`config.mk`:
```
export PLATFORM = asap7
export DESIGN_NAME = txn_profile_recorder
export DESIGN_NICKNAME = d
export VERILOG_FILES = /design/src/rtl/txn_profile_recorder.sv
export SDC_FILE = /design/constraint.sdc
export NUM_CORES = 1
export LEC_CHECK = 0
export CAP_MARGIN = 10
export CORE_AREA = 1 1 28.6 49.3
export CORNER = BC
export CTS_CLUSTER_DIAMETER = 10
export CTS_CLUSTER_SIZE = 10
export DETAILED_ROUTE_END_ITERATION = 10
export DIE_AREA = 0 0 29.6 50.3
export DONT_BUFFER_PORTS = 1
export PLACE_DENSITY = 0.81
export SLEW_MARGIN = 20
export SYNTH_ARGS = -nofsm -noshare
export SYNTH_HDL_FRONTEND = slang
export SYNTH_SLANG_ARGS = --single-unit
```
`constraint.sdc`:
```
# times in ps, capacitances in fF
create_clock -name ap_clk -period 349 [get_ports ap_clk]
set_input_delay 69.8 -clock ap_clk [delete_from_list [all_inputs] [get_ports ap_clk]]
set_output_delay 69.8 -clock ap_clk [all_outputs]
set_load 1 [all_outputs]
```
`src/rtl/txn_profile_recorder.sv`:
```
// txn_profile_recorder: per-transaction latency/iteration/stall profiler with a record FIFO
// Ports: ap_clk/ap_rst_n clock and async active-low reset; clr sync clear
//   ap_start/ap_done kernel handshake; iter_end_en/stall pipeline taps
//   rec_* head record with rec_valid/rec_ready handshake; busy open transaction
//   drop_cnt saturating count of records lost to a full FIFO
module txn_profile_recorder #(
  parameter int CNT_W  = 32,
  parameter int ITER_W = 16,
  parameter int DEPTH  = 8,
  parameter int DROP_W = 16
) (
  input  logic              ap_clk,
  input  logic              ap_rst_n,
  input  logic              clr,
  input  logic              ap_start,
  input  logic              ap_done,
  input  logic              iter_end_en,
  input  logic              stall,
  output logic              rec_valid,
  input  logic              rec_ready,
  output logic [CNT_W-1:0]  rec_start_ts,
  output logic [CNT_W-1:0]  rec_latency,
  output logic [ITER_W-1:0] rec_iters,
  output logic [CNT_W-1:0]  rec_stalls,
  output logic              rec_sat,
  output logic              busy,
  output logic [DROP_W-1:0] drop_cnt
);
  localparam int AW = $clog2(DEPTH);
  localparam int PW = AW + 1;
  localparam int RW = 3 * CNT_W + ITER_W + 1;
  typedef enum logic {IDLE, ACTIVE} state_t;
  state_t state, state_n;
  logic [CNT_W-1:0] ts, ts0_q, ts0_n, lat_q, lat_n, st_q, st_n, st_b;
  logic [ITER_W-1:0] it_q, it_n, it_b;
  logic sat_q, sat_n, act, win, it_ev, push, pop, full, empty, wr_en, drop;
  logic [PW-1:0] wr_ptr, rd_ptr;
  logic [RW-1:0] mem [DEPTH];
  logic [RW-1:0] head;
  // The *_n values are the running totals including the current cycle; in IDLE
  // they restart from zero so the start cycle itself is counted.
  assign act = state == ACTIVE;
  assign win = act | ap_start;
  assign it_ev = iter_end_en & ~stall;
  assign it_b = act ? it_q : '0;
  assign st_b = act ? st_q : '0;
  assign ts0_n = act ? ts0_q : ts;
  assign lat_n = !act ? '0 : (&lat_q) ? lat_q : lat_q + CNT_W'(1);
  assign it_n = (it_ev & ~(&it_b)) ? it_b + ITER_W'(1) : it_b;
  assign st_n = (stall & ~(&st_b)) ? st_b + CNT_W'(1) : st_b;
  // Saturation is flagged when an increment is attempted on an all-ones count.
  assign sat_n = (act & (sat_q | (&lat_q))) | (it_ev & (&it_b)) | (stall & (&st_b));
  assign push = win & ap_done & ~clr;
  assign empty = wr_ptr == rd_ptr;
  assign full = (wr_ptr ^ rd_ptr) == {1'b1, {AW{1'b0}}};
  assign pop = ~empty & rec_ready;
  assign wr_en = push & (~full | pop);
  assign drop = push & full & ~pop;
  assign head = mem[rd_ptr[AW-1:0]];
  assign rec_valid = ~empty;
  assign {rec_start_ts, rec_latency, rec_iters, rec_stalls, rec_sat} = rec_valid ? head : '0;
  assign busy = act;
  always_comb begin
    state_n = IDLE;
    state_n = clr ? IDLE : (win & ~ap_done) ? ACTIVE : IDLE;
  end
  always_ff @(posedge ap_clk or negedge ap_rst_n)
    if (!ap_rst_n) state <= IDLE;
    else state <= state_n;
  always_ff @(posedge ap_clk or negedge ap_rst_n)
    if (!ap_rst_n) begin
      ts <= '0;
      ts0_q <= '0;
      lat_q <= '0;
      it_q <= '0;
      st_q <= '0;
      sat_q <= 1'b0;
      wr_ptr <= '0;
      rd_ptr <= '0;
      drop_cnt <= '0;
    end else begin
      ts <= ts + CNT_W'(1);
      ts0_q <= ts0_n;
      lat_q <= lat_n;
      it_q <= it_n;
      st_q <= st_n;
      sat_q <= sat_n;
      wr_ptr <= clr ? '0 : wr_ptr + PW'(wr_en);
      rd_ptr <= clr ? '0 : rd_ptr + PW'(pop);
      drop_cnt <= clr ? '0 : (drop & ~(&drop_cnt)) ? drop_cnt + DROP_W'(1) : drop_cnt;
    end
  always_ff @(posedge ap_clk)
    if (wr_en) mem[wr_ptr[AW-1:0]] <= {ts0_n, lat_n, it_n, st_n, sat_n};
endmodule

```
==> impl_metrics.csv, run 1 <==
group,metric,value,unit
setup_path,cp_data_arrival_time,294,ps
grt,grt_max_degree,146,
timing,fin_setup_tns,-530,ps
cells_and_area,area_growth_syn_to_layout,11.9,%
floorplanning,die_y,50.3,um
routing,route.detailed.drc,0,
run,cap_violations,0,
routing,drt-m2-wl,5.16,mm
setup_path,critPathLaunchType,"flop",
place,placed_area,730,um^2
setup_path,required,279,ps
routing,vias_per_cell,8.29,
cells_and_area,diodes,0,
clock_network,cts.path.max_buffers,3,
place,gp_congestion,0.606,
hold_path,hold_path_class,"in2reg",
timing,worst_slew_pin_slew,229,ps
power_and_ir_drop,ir_worst_vdd,7.78,mV
clock_network,cts_tree,"done",
place,io_buffers,0,
floorplanning,core,1320,um^2
timing,fin_crit_sh,1.04,
floorplanning,rows,178,
clock_network,clk_pin_slew_worst_paths,10,ps
cells_and_area,fin_area,809,um^2
floorplanning,die_x,29.6,um
grt,grt_usage,0.135,
routing,drt-initial-drc-count,1089,
synth,netlist_area,723,um^2
routing,route.m3.wl,9.78,mm
routing,drt-pass1-iter-count,6,
clock_network,htreeDepth,3,
setup_path,endpoint_kind,"output port",
cells_and_area,final_cell_mix,"DFFHQNx1 (904), AO21x1 (595), NAND2x1 (586), INVx1 (500), OA211x2 (454)",
floorplanning,start_util,0.546,
timing,hold_viol,0,
run_status,violations,"negative setup slack",
cells_and_area,drive_gt1_frac,0.286,
routing,postRouteAntennaNets,0,
routing,wl_per_cell,2.88,um
timing,fmax,2.75,GHz
cells_and_area,final_common_cell,"DFFHQNx1",
timing,fin_crit,364,ps
timing,skew,11.3,ps
synth,yosysWarnings,1,
routing,vias,50151,
timing,setup_viol,86,
timing,rsz0062_at_grt,"true",
synth,synth.distinct_cells,34,
setup_path,cp_max_fo,34,
place,hpwl,10.3,mm
timing,worst_slack,-14.5,ps
timing,maxSlewHeadroom,0.284,
cells_and_area,instances_no_fill,6051,
cells_and_area,fin_nets,5562,
clock_network,worstSkewPairLatency,81,ps
clock_network,cts_root_buffer,"BUFx16f",
synth,synthCells,5444,
clock_network,numCtsBuffers,117,
floorplanning,dieArea,1490,um^2
grt,gr-total-overflow,0,
floorplanning,ios,139,
routing,wl_m4,1.92,mm
power_and_ir_drop,power.leakage,0.583,uW
synth,avgSynthCellArea,0.133,um^2
run_status,outcome,"complete, but fails checks",
clock_network,clock_sinks,1074,
synth,synth-seq-area-share,0.454,
synth,synth-seq-cells,1074,
grt,grt_pass1_vias,44877,
routing,wl,17.4,mm
power_and_ir_drop,power.density,16400,nW/um^2
grt,grt_pass1_wl,25.3,mm
place,dp_cells,5782,
timing,slew_violations,0,
setup_path,crit_type,"reg2out",
-- power by group --
part           internal, uW  switching (uW)  leakage [uW]
registers              4840             218         0.145
clock network          4640            1960        0.0560
logic                   846             731         0.382
total                 10300            2910         0.583
-- stage by stage --
stage | util | hold slack (ps) | total power (uW) | setup slack [ps]
2_1_floorplan | - | 34.3 | 6400 | 65.4
3_3_place_gp | 0.551 | 35.1 | 6540 | -11.7
3_5_place_dp | 0.551 | 35.4 | 6560 | -12.5
4_1_cts | 0.604 | 4.24 | 13200 | -14.1
5_1_grt | 0.611 | 11.2 | 13500 | -21.9
6_report | 0.611 | 18.4 | 13200 | -14.5
-- synth_stat cells --
master / n / area, um^2
BUFx6f: 2 / 0.292
NOR2x1: 388 / 33.9
BUFx4f: 3 / 0.350
AND3x1: 91 / 7.96
OAI21x1: 20 / 2.33
AND2x2: 288 / 25.2
DFFASRHQNx1: 170 / 64.4
BUFx3: 38 / 3.32
AO32x1: 18 / 2.10
OA22x2: 4 / 0.583
NAND2x1: 600 / 52.5
AOI22x1: 10 / 1.46
XNOR2x2: 45 / 7.22
AND5x1: 3 / 0.350
AO22x1: 1 / 0.131
OA211x2: 454 / 53.0
DFFHQNx1: 904 / 264
INVx1: 504 / 22.0
OA21x2: 221 / 22.6
AOI211x1: 1 / 0.175
AOI21x1: 48 / 5.60
XOR2x2: 35 / 5.61
BUFx2: 407 / 29.7
AND4x1: 14 / 1.43
OAI22x1: 203 / 29.6
AO211x2: 2 / 0.467
TIEHIx1: 1 / 0.0437
OR2x2: 66 / 5.77
OR4x1: 47 / 4.80
AO21x1: 595 / 52.1
OR5x1: 27 / 3.15
OR3x1: 225 / 19.7
NOR3x1: 7 / 1.12
OR3x2: 2 / 0.204
-- worst max-delay path, stage by stage, from the launching register on --
cell	delay (ps)
DFFASRHQNx1	46
BUFx6f	22
BUFx12f	18
BUFx12f	14
OA211x2	43
OR3x1	20
OA211x2	28
-- layout make-up --
type,count,area (um^2)
clock buffer,166,54.4
clock inverter,4,1.12
fill,5906,515
inverter,504,22.4
multi-input combinational,3415,340
sequential,1074,328
tap,446,13.0
tie,170,7.44
timing repair buffer,271,41.9
timing repair inverter,1,0.117
-- flip-flops by register name (all words and copies together) (netlist names) --
register / count
rd_ptr: 4
ts: 32
lat_q: 32
mem: 904
it_q: 16
st_q: 32
sat_q: 1
wr_ptr: 4
busy: 1
drop_cnt: 16
ts0_q: 32
-- routing by layer --
metal | vias to the layer above | GRT usage | part of all wire
M2 | 28092 | 0.270 | 0.30
M1 | 18301 | - | -
M5 | 10 | 0.0336 | 0.033
M4 | 393 | 0.0235 | 0.11
M7 | - | 0.00122 | 0.0010
M6 | 4 | 0.0000838 | 0.00029
M3 | 3351 | 0.319 | 0.56
-- final timing paths --
path	from	end	slack, ps	depth (start not counted)
max	rd_ptr[1]	rec_start_ts[11]	-15	6
min	rec_ready	rd_ptr[0]	18	3
max reg2reg	busy	mem[0][2]	18	8
min reg2reg	mem[3][74]	mem[3][74]	36	1
max in group asynchronous	ap_rst_n	ts[26]	210	3
min in group asynchronous	ap_rst_n	lat_q[27]	19	2
-- what timing repair did --
item                                   in CTS  in global routing
resized for setup                         189                116
pin swaps                                  32                 85
setup endpoints to repair                 114                113
hold buffers                                8                  0
setup buffers                              26                 15
gates cloned                               25                 28
endpoints found under the hold margin      29                  0
-- cell families (layout without fill, tap and decap cells) --
group / after synthesis / count (layout) / share of synthesized area
buf+inv: 954 / 946 / 0.0770
simple gates: 1758 / 1758 / 0.216
other cells: 1 / 170 / 0.0000605
compound gates: 1577 / 1577 / 0.235
flops: 1074 / 1074 / 0.454
xor+xnor: 80 / 80 / 0.0178
Power figures use the tool's default switching activity.
==> inputs of run 2 (changes only) <==
--- a/config.mk
+++ b/config.mk
@@ -14,6 +14,7 @@
 export DIE_AREA = 0 0 29.6 50.3
 export DONT_BUFFER_PORTS = 1
 export PLACE_DENSITY = 0.81
+export REMOVE_ABC_BUFFERS = 1
 export SLEW_MARGIN = 20
 export SYNTH_ARGS = -nofsm -noshare
 export SYNTH_HDL_FRONTEND = slang
==> run 2 against run 1 <==
Effect of this change: the flow still finishes with violations (negative setup slack); critical path depth grew 1; core utilization is 0.64 points higher; cell count is 0.66% higher; critical endpoint is now rec_iters[4]; largest cell class unchanged.
==> impl_metrics.csv, run 2 (synthesis gave the netlist of run 1 again) <==
group,metric,value,unit
run_status,outcome,"complete, but fails checks",
run_status,violations,"negative setup slack",
timing,fin_crit_sh,1.04,
place,gp_congestion,0.581,
place,io_buffers,0,
grt,gr-total-overflow,0,
clock_network,cts_tree,"done",
grt,grt_max_degree,113,
hold_path,hold_path_class,"in2reg",
timing,rsz0062_at_grt,"true",
cells_and_area,drive_gt1_frac,0.291,
clock_network,numCtsBuffers,117,
timing,setup_viol,97,
setup_path,crit_type,"reg2out",
cells_and_area,largest_register_ffs,904,
timing,fin_crit,364,ps
power_and_ir_drop,power_frac_comb,0.123,
timing,worst_slack,-14.5,ps
setup_path,critPathLaunchType,"flop",
timing,hold_viol,0,
routing,wl_per_cell,2.89,um
clock_network,cts.path.max_buffers,3,
clock_network,cts_root_buffer,"BUFx16f",
routing,postRouteAntennaNets,0,
clock_network,clock_sinks,1074,
cells_and_area,final_common_cell,"DFFHQNx1",
power_and_ir_drop,power.density,16300,nW/um^2
timing,hold_slack,14.2,ps
routing,vias,50953,
power_and_ir_drop,p_sw_frac,0.222,
timing,slew_violations,0,
routing,route.detailed.drc,0,
routing,vias_per_cell,8.37,
power_and_ir_drop,power.leakage,0.597,uW
clock_network,worstSkewPairLatency,83,ps
floorplanning,die_x,29.6,um
cells_and_area,diodes,0,
clock_network,htreeDepth,3,
cells_and_area,area_growth_syn_to_layout,13.1,%
power_and_ir_drop,p_clk_frac,0.497,
setup_path,cp_max_fo,25,
cells_and_area,final_cell_mix,"DFFHQNx1 (904), AO21x1 (595), NAND2x1 (590), INVx1 (500), OA211x2 (454)",
routing,wl,17.6,mm
place,hpwl,10.0,mm
power_and_ir_drop,p_int,10400,uW
run,cap_violations,0,
setup_path,cp_data_arrival_time,294,ps
floorplanning,start_util,0.546,
timing,fin_setup_tns,-605,ps
clock_network,clk_pin_slew_worst_paths,10,ps
setup_path,endpoint_kind,"output port",
power_and_ir_drop,ir_worst_vdd,8.50,mV
floorplanning,dieArea,1490,um^2
grt,grt_pass1_vias,45281,
power_and_ir_drop,switchingPower,2960,uW
timing,fmax,2.75,GHz
timing,skew,13.8,ps
grt,grt_pass1_wl,25.2,mm
power_and_ir_drop,p_seq_frac,0.379,
floorplanning,rows,178,
routing,drt-pass1-iter-count,5,
cells_and_area,fin_nets,5604,
floorplanning,core,1320,um^2
setup_path,required,279,ps
floorplanning,ios,139,
floorplanning,die_y,50.3,um
timing,worst_slew_pin_slew,271,ps
setup_path,r2r_slack,24,ps
timing,maxSlewHeadroom,0.154,
routing,drt-initial-drc-count,1245,
grt,grt_usage,0.134,
-- run 2: layer usage --
metal  wire length, um  share of wire  vias to the layer above  track usage
M7                   4        0.00023                        -     0.000221
M5                 444          0.025                       10       0.0290
M6                   3        0.00017                        4            0
M4                2270           0.13                      418       0.0305
M1                   -              -                    18383            -
M3                9560           0.54                     3835        0.306
M2                5290           0.30                    28303        0.280
-- run 2: worst paths after layout --
check                            from      endpoint  cells after the start
min in group asynchronous    ap_rst_n         ts[4]                      2
max reg2reg                      busy    mem[7][47]                      8
min reg2reg                mem[1][45]    mem[1][45]                      1
min                           ap_done          busy                      2
max                         rd_ptr[0]  rec_iters[4]                      7
max in group asynchronous    ap_rst_n          busy                      2
-- run 2: metrics by stage --
step / worst slack (ps) / power (uW) / utilization / cells / instance area (um^2)
after floorplan: -2383 / 6840 / - / 5163 / 696
after global placement: 38.6 / 6540 / 0.552 / 5781 / 731
after detailed placement: 38.7 / 6550 / 0.552 / 5781 / 731
after CTS: -21.2 / 13300 / 0.609 / 6030 / 806
after global routing: -30.4 / 13600 / 0.617 / 6091 / 817
final: -14.5 / 13400 / 0.617 / 6091 / 817
-- run 2: critical path: stages (launching register included) --
cell	delay, ps
DFFASRHQNx1	45
BUFx6f	20
BUFx12f	18
BUFx12f	24
NAND2x1	7
OA211x2	27
OR3x1	20
OA211x2	28
-- run 2: final cells by class --
type	instances	area, um^2
fillers	5853	506
clock inverters	5	2.03
multi-input cells	3415	340
tie cells	170	7.44
flip-flops and latches	1074	328
clock buffers	163	54.2
repair buffers	314	49.9
inverters	504	22.5
well taps	446	13.0
-- run 2: power groups by stage --
stage          clock network (uW)  logic [uW]  registers [uW]
3_3_place_gp                    0        1360            5170
4_1_cts                      6640        1550            5060
2_1_floorplan                   0        1560            5280
5_1_grt                      6810        1710            5070
6_report                     6640        1650            5060
3_5_place_dp                    0        1370            5180
-- run 2: what timing repair did --
action / in CTS / in global routing
setup buffers: 28 / 28
gates cloned: 45 / 34
gates resized for setup: 218 / 106
endpoints found under the setup margin: 113 / 113
hold buffers: 8 / 0
hold endpoints to repair: 63 / 0
pin swaps: 35 / 77
==> inputs of run 3 (changes only) <==
--- a/config.mk
+++ b/config.mk
@@ -13,6 +13,7 @@
 export DETAILED_ROUTE_END_ITERATION = 10
 export DIE_AREA = 0 0 29.6 50.3
 export DONT_BUFFER_PORTS = 1
+export MAX_ROUTING_LAYER = M5
 export PLACE_DENSITY = 0.81
 export REMOVE_ABC_BUFFERS = 1
 export SLEW_MARGIN = 20
==> constraint.sdc (replaced) <==
# times in ps, capacitances in fF
create_clock -name ap_clk -period 349 [get_ports ap_clk]
set_input_delay 17.45 -clock ap_clk [delete_from_list [all_inputs] [get_ports ap_clk]]
set_output_delay 17.45 -clock ap_clk [all_outputs]
set_load 1 [all_outputs]
==> run 3 against run 2 <==
Effect of this change: the flow still finishes with violations (negative setup slack); via count shrank 4.3%; count of clock-buffer cells in the layout rose by 8; highest routed layer is now M5; clock power is essentially flat; largest power group unchanged.
==> impl_metrics.csv, run 3 (synthesis gave the netlist of run 1 again) <==
group,metric,value,unit
timing,skew,15.3,ps
hold_path,hold_path_class,"in2reg",
timing,setup_viol,19,
place,io_buffers,0,
routing,wl,16.1,mm
cells_and_area,area_growth_syn_to_layout,9.19,%
floorplanning,die_x,29.6,um
timing,hold_slack,10.7,ps
timing,hold_viol,0,
place,gp_congestion,0.666,
hold_path,hold_start,"stall",
setup_path,cp-startpoint,"rd_ptr[0]",
floorplanning,core,1320,um^2
grt,gr-total-overflow,0,
place,hpwl,9.69,mm
power_and_ir_drop,power.density,16600,nW/um^2
clock_network,htreeDepth,3,
setup_path,rr_startpoint,"busy",
cells_and_area,fin_nets,5474,
clock_network,numCtsBuffers,117,
routing,vias_per_cell,8.17,
run_status,outcome,"complete, but fails checks",
grt,grt_max_degree,164,
grt,grt_usage,0.166,
routing,postRouteAntennaNets,0,
clock_network,worstSkewPairLatency,83,ps
floorplanning,dieArea,1490,um^2
floorplanning,start_util,0.546,
floorplanning,rows,178,
cells_and_area,final_common_cell,"DFFHQNx1",
timing,rsz0062_at_grt,"true",
grt,grt_pass1_vias,44094,
cells_and_area,multi_input_area,339,um^2
setup_path,critPathLaunchType,"flop",
run_status,violations,"negative setup slack",
cells_and_area,nFillCells,6065,
grt,grt_pass1_wl,24.2,mm
cells_and_area,seqCellArea,328,um^2
routing,vias,48785,
clock_network,cts_tree,"done",
cells_and_area,largest_register_ffs,904,
clock_network,clock_sinks,1074,
power_and_ir_drop,ir_worst_vdd,8.86,mV
timing,fin_crit_sh,1.12,
cells_and_area,diodes,0,
timing,slew_violations,0,
routing,route.detailed.drc,0,
setup_path,cp_max_fo,87,
routing,wl_per_cell,2.70,um
setup_path,required,332,ps
setup_path,endpoint_kind,"output port",
floorplanning,die_y,50.3,um
timing,worst_slack,-42.6,ps
routing,drt-initial-drc-count,1152,
setup_path,crit_type,"reg2out",
clock_network,cts.path.max_buffers,3,
floorplanning,ios,139,
timing,fmax,2.55,GHz
routing,drt-pass1-iter-count,6,
power_and_ir_drop,power.leakage,0.543,uW
timing,fin_crit,392,ps
clock_network,cts_root_buffer,"BUFx16f",
timing,worst_slew_pin_slew,286,ps
cells_and_area,drive_gt1_frac,0.271,
cells_and_area,fin_util,0.596,
setup_path,cp_data_arrival_time,374,ps
timing,maxSlewHeadroom,0.107,
run,cap_violations,0,
clock_network,clk_pin_slew_worst_paths,9,ps
cells_and_area,final_cell_mix,"DFFHQNx1 (904), NAND2x1 (599), AO21x1 (595), INVx1 (500), OA211x2 (454)",
[run 3: cell types whose count changed in the layout (fill, tap and decap cells not counted), moves of 6 or more]
cell / before / now
BUFx3: 85 / 74
AND3x1: 76 / 90
BUFx12f: 65 / 2
NAND2x2: 10 / 1
NAND2x1: 590 / 599
AND3x2: 13 / 0
BUFx6f: 108 / 43
BUFx2: 53 / 89
BUFx4f: 15 / 3
BUFx4: 9 / 3
[run 3: worst paths after layout]
path | cells after the start | slack, ps | endpoint
max | 5 | -43 | rec_start_ts[24]
min | 4 | 11 | st_q[3]
max reg2reg | 8 | 18 | st_q[31]
min reg2reg | 1 | 36 | mem[7][70]
max in group asynchronous | 9 | 187 | st_q[23]
min in group asynchronous | 8 | 22 | ts0_q[22]
[run 3: layout make-up]
cell class                      count  share of cell area
Timing Repair Buffer              183              0.0287
Clock inverter                      4             0.00116
Inverter                          504              0.0284
Tap cell                          446              0.0165
Multi-Input combinational cell   3416               0.430
Tie cell                          170             0.00942
Clock buffer                      171              0.0700
Sequential cell                  1074               0.416
[run 3: critical path, cell delays in order, from the launching register on]
cell and delay (ps):
DFFASRHQNx1 47, BUFx10 30, BUFx10 31, OA211x2 54, OR3x1 21, OA211x2 29
[run 3: metrics by stage]
step           setup TNS (ps)  setup WS [ps]  instances  instance area, um^2  power (uW)
2_1_floorplan        -2187350          -2352       5163                  696        6840
3_3_place_gp                0           34.1       5739                  726        6510
3_5_place_dp                0           32.4       5740                  726        6550
4_1_cts                -0.515         -0.440       5960                  787       13100
5_1_grt                 -92.5          -14.3       5968                  789       13400
6_report                 -410          -42.6       5968                  789       13100
[run 3: repair_timing]
item,in CTS,in global routing
hold buffers,39,0
pin swaps,5,29
setup endpoints to repair,105,47
cloned,4,4
resized for setup,33,12
setup buffers,2,3
endpoints found under the hold margin,446,0
[run 3: routing by layer]
layer	global-route usage	vias up	wire (um)
M4	0.0289	293	1910
M3	0.291	3135	8710
M6	-	0	0
M7	-	-	0
M1	-	18133	-
M5	0.0206	0	325
M2	0.272	27224	5170
[run 3: where the power goes]
group	total, uW	internal, uW	switching [uW]
clock	6650	4690	1960
sequential	5060	4840	217
combinational	1420	739	678
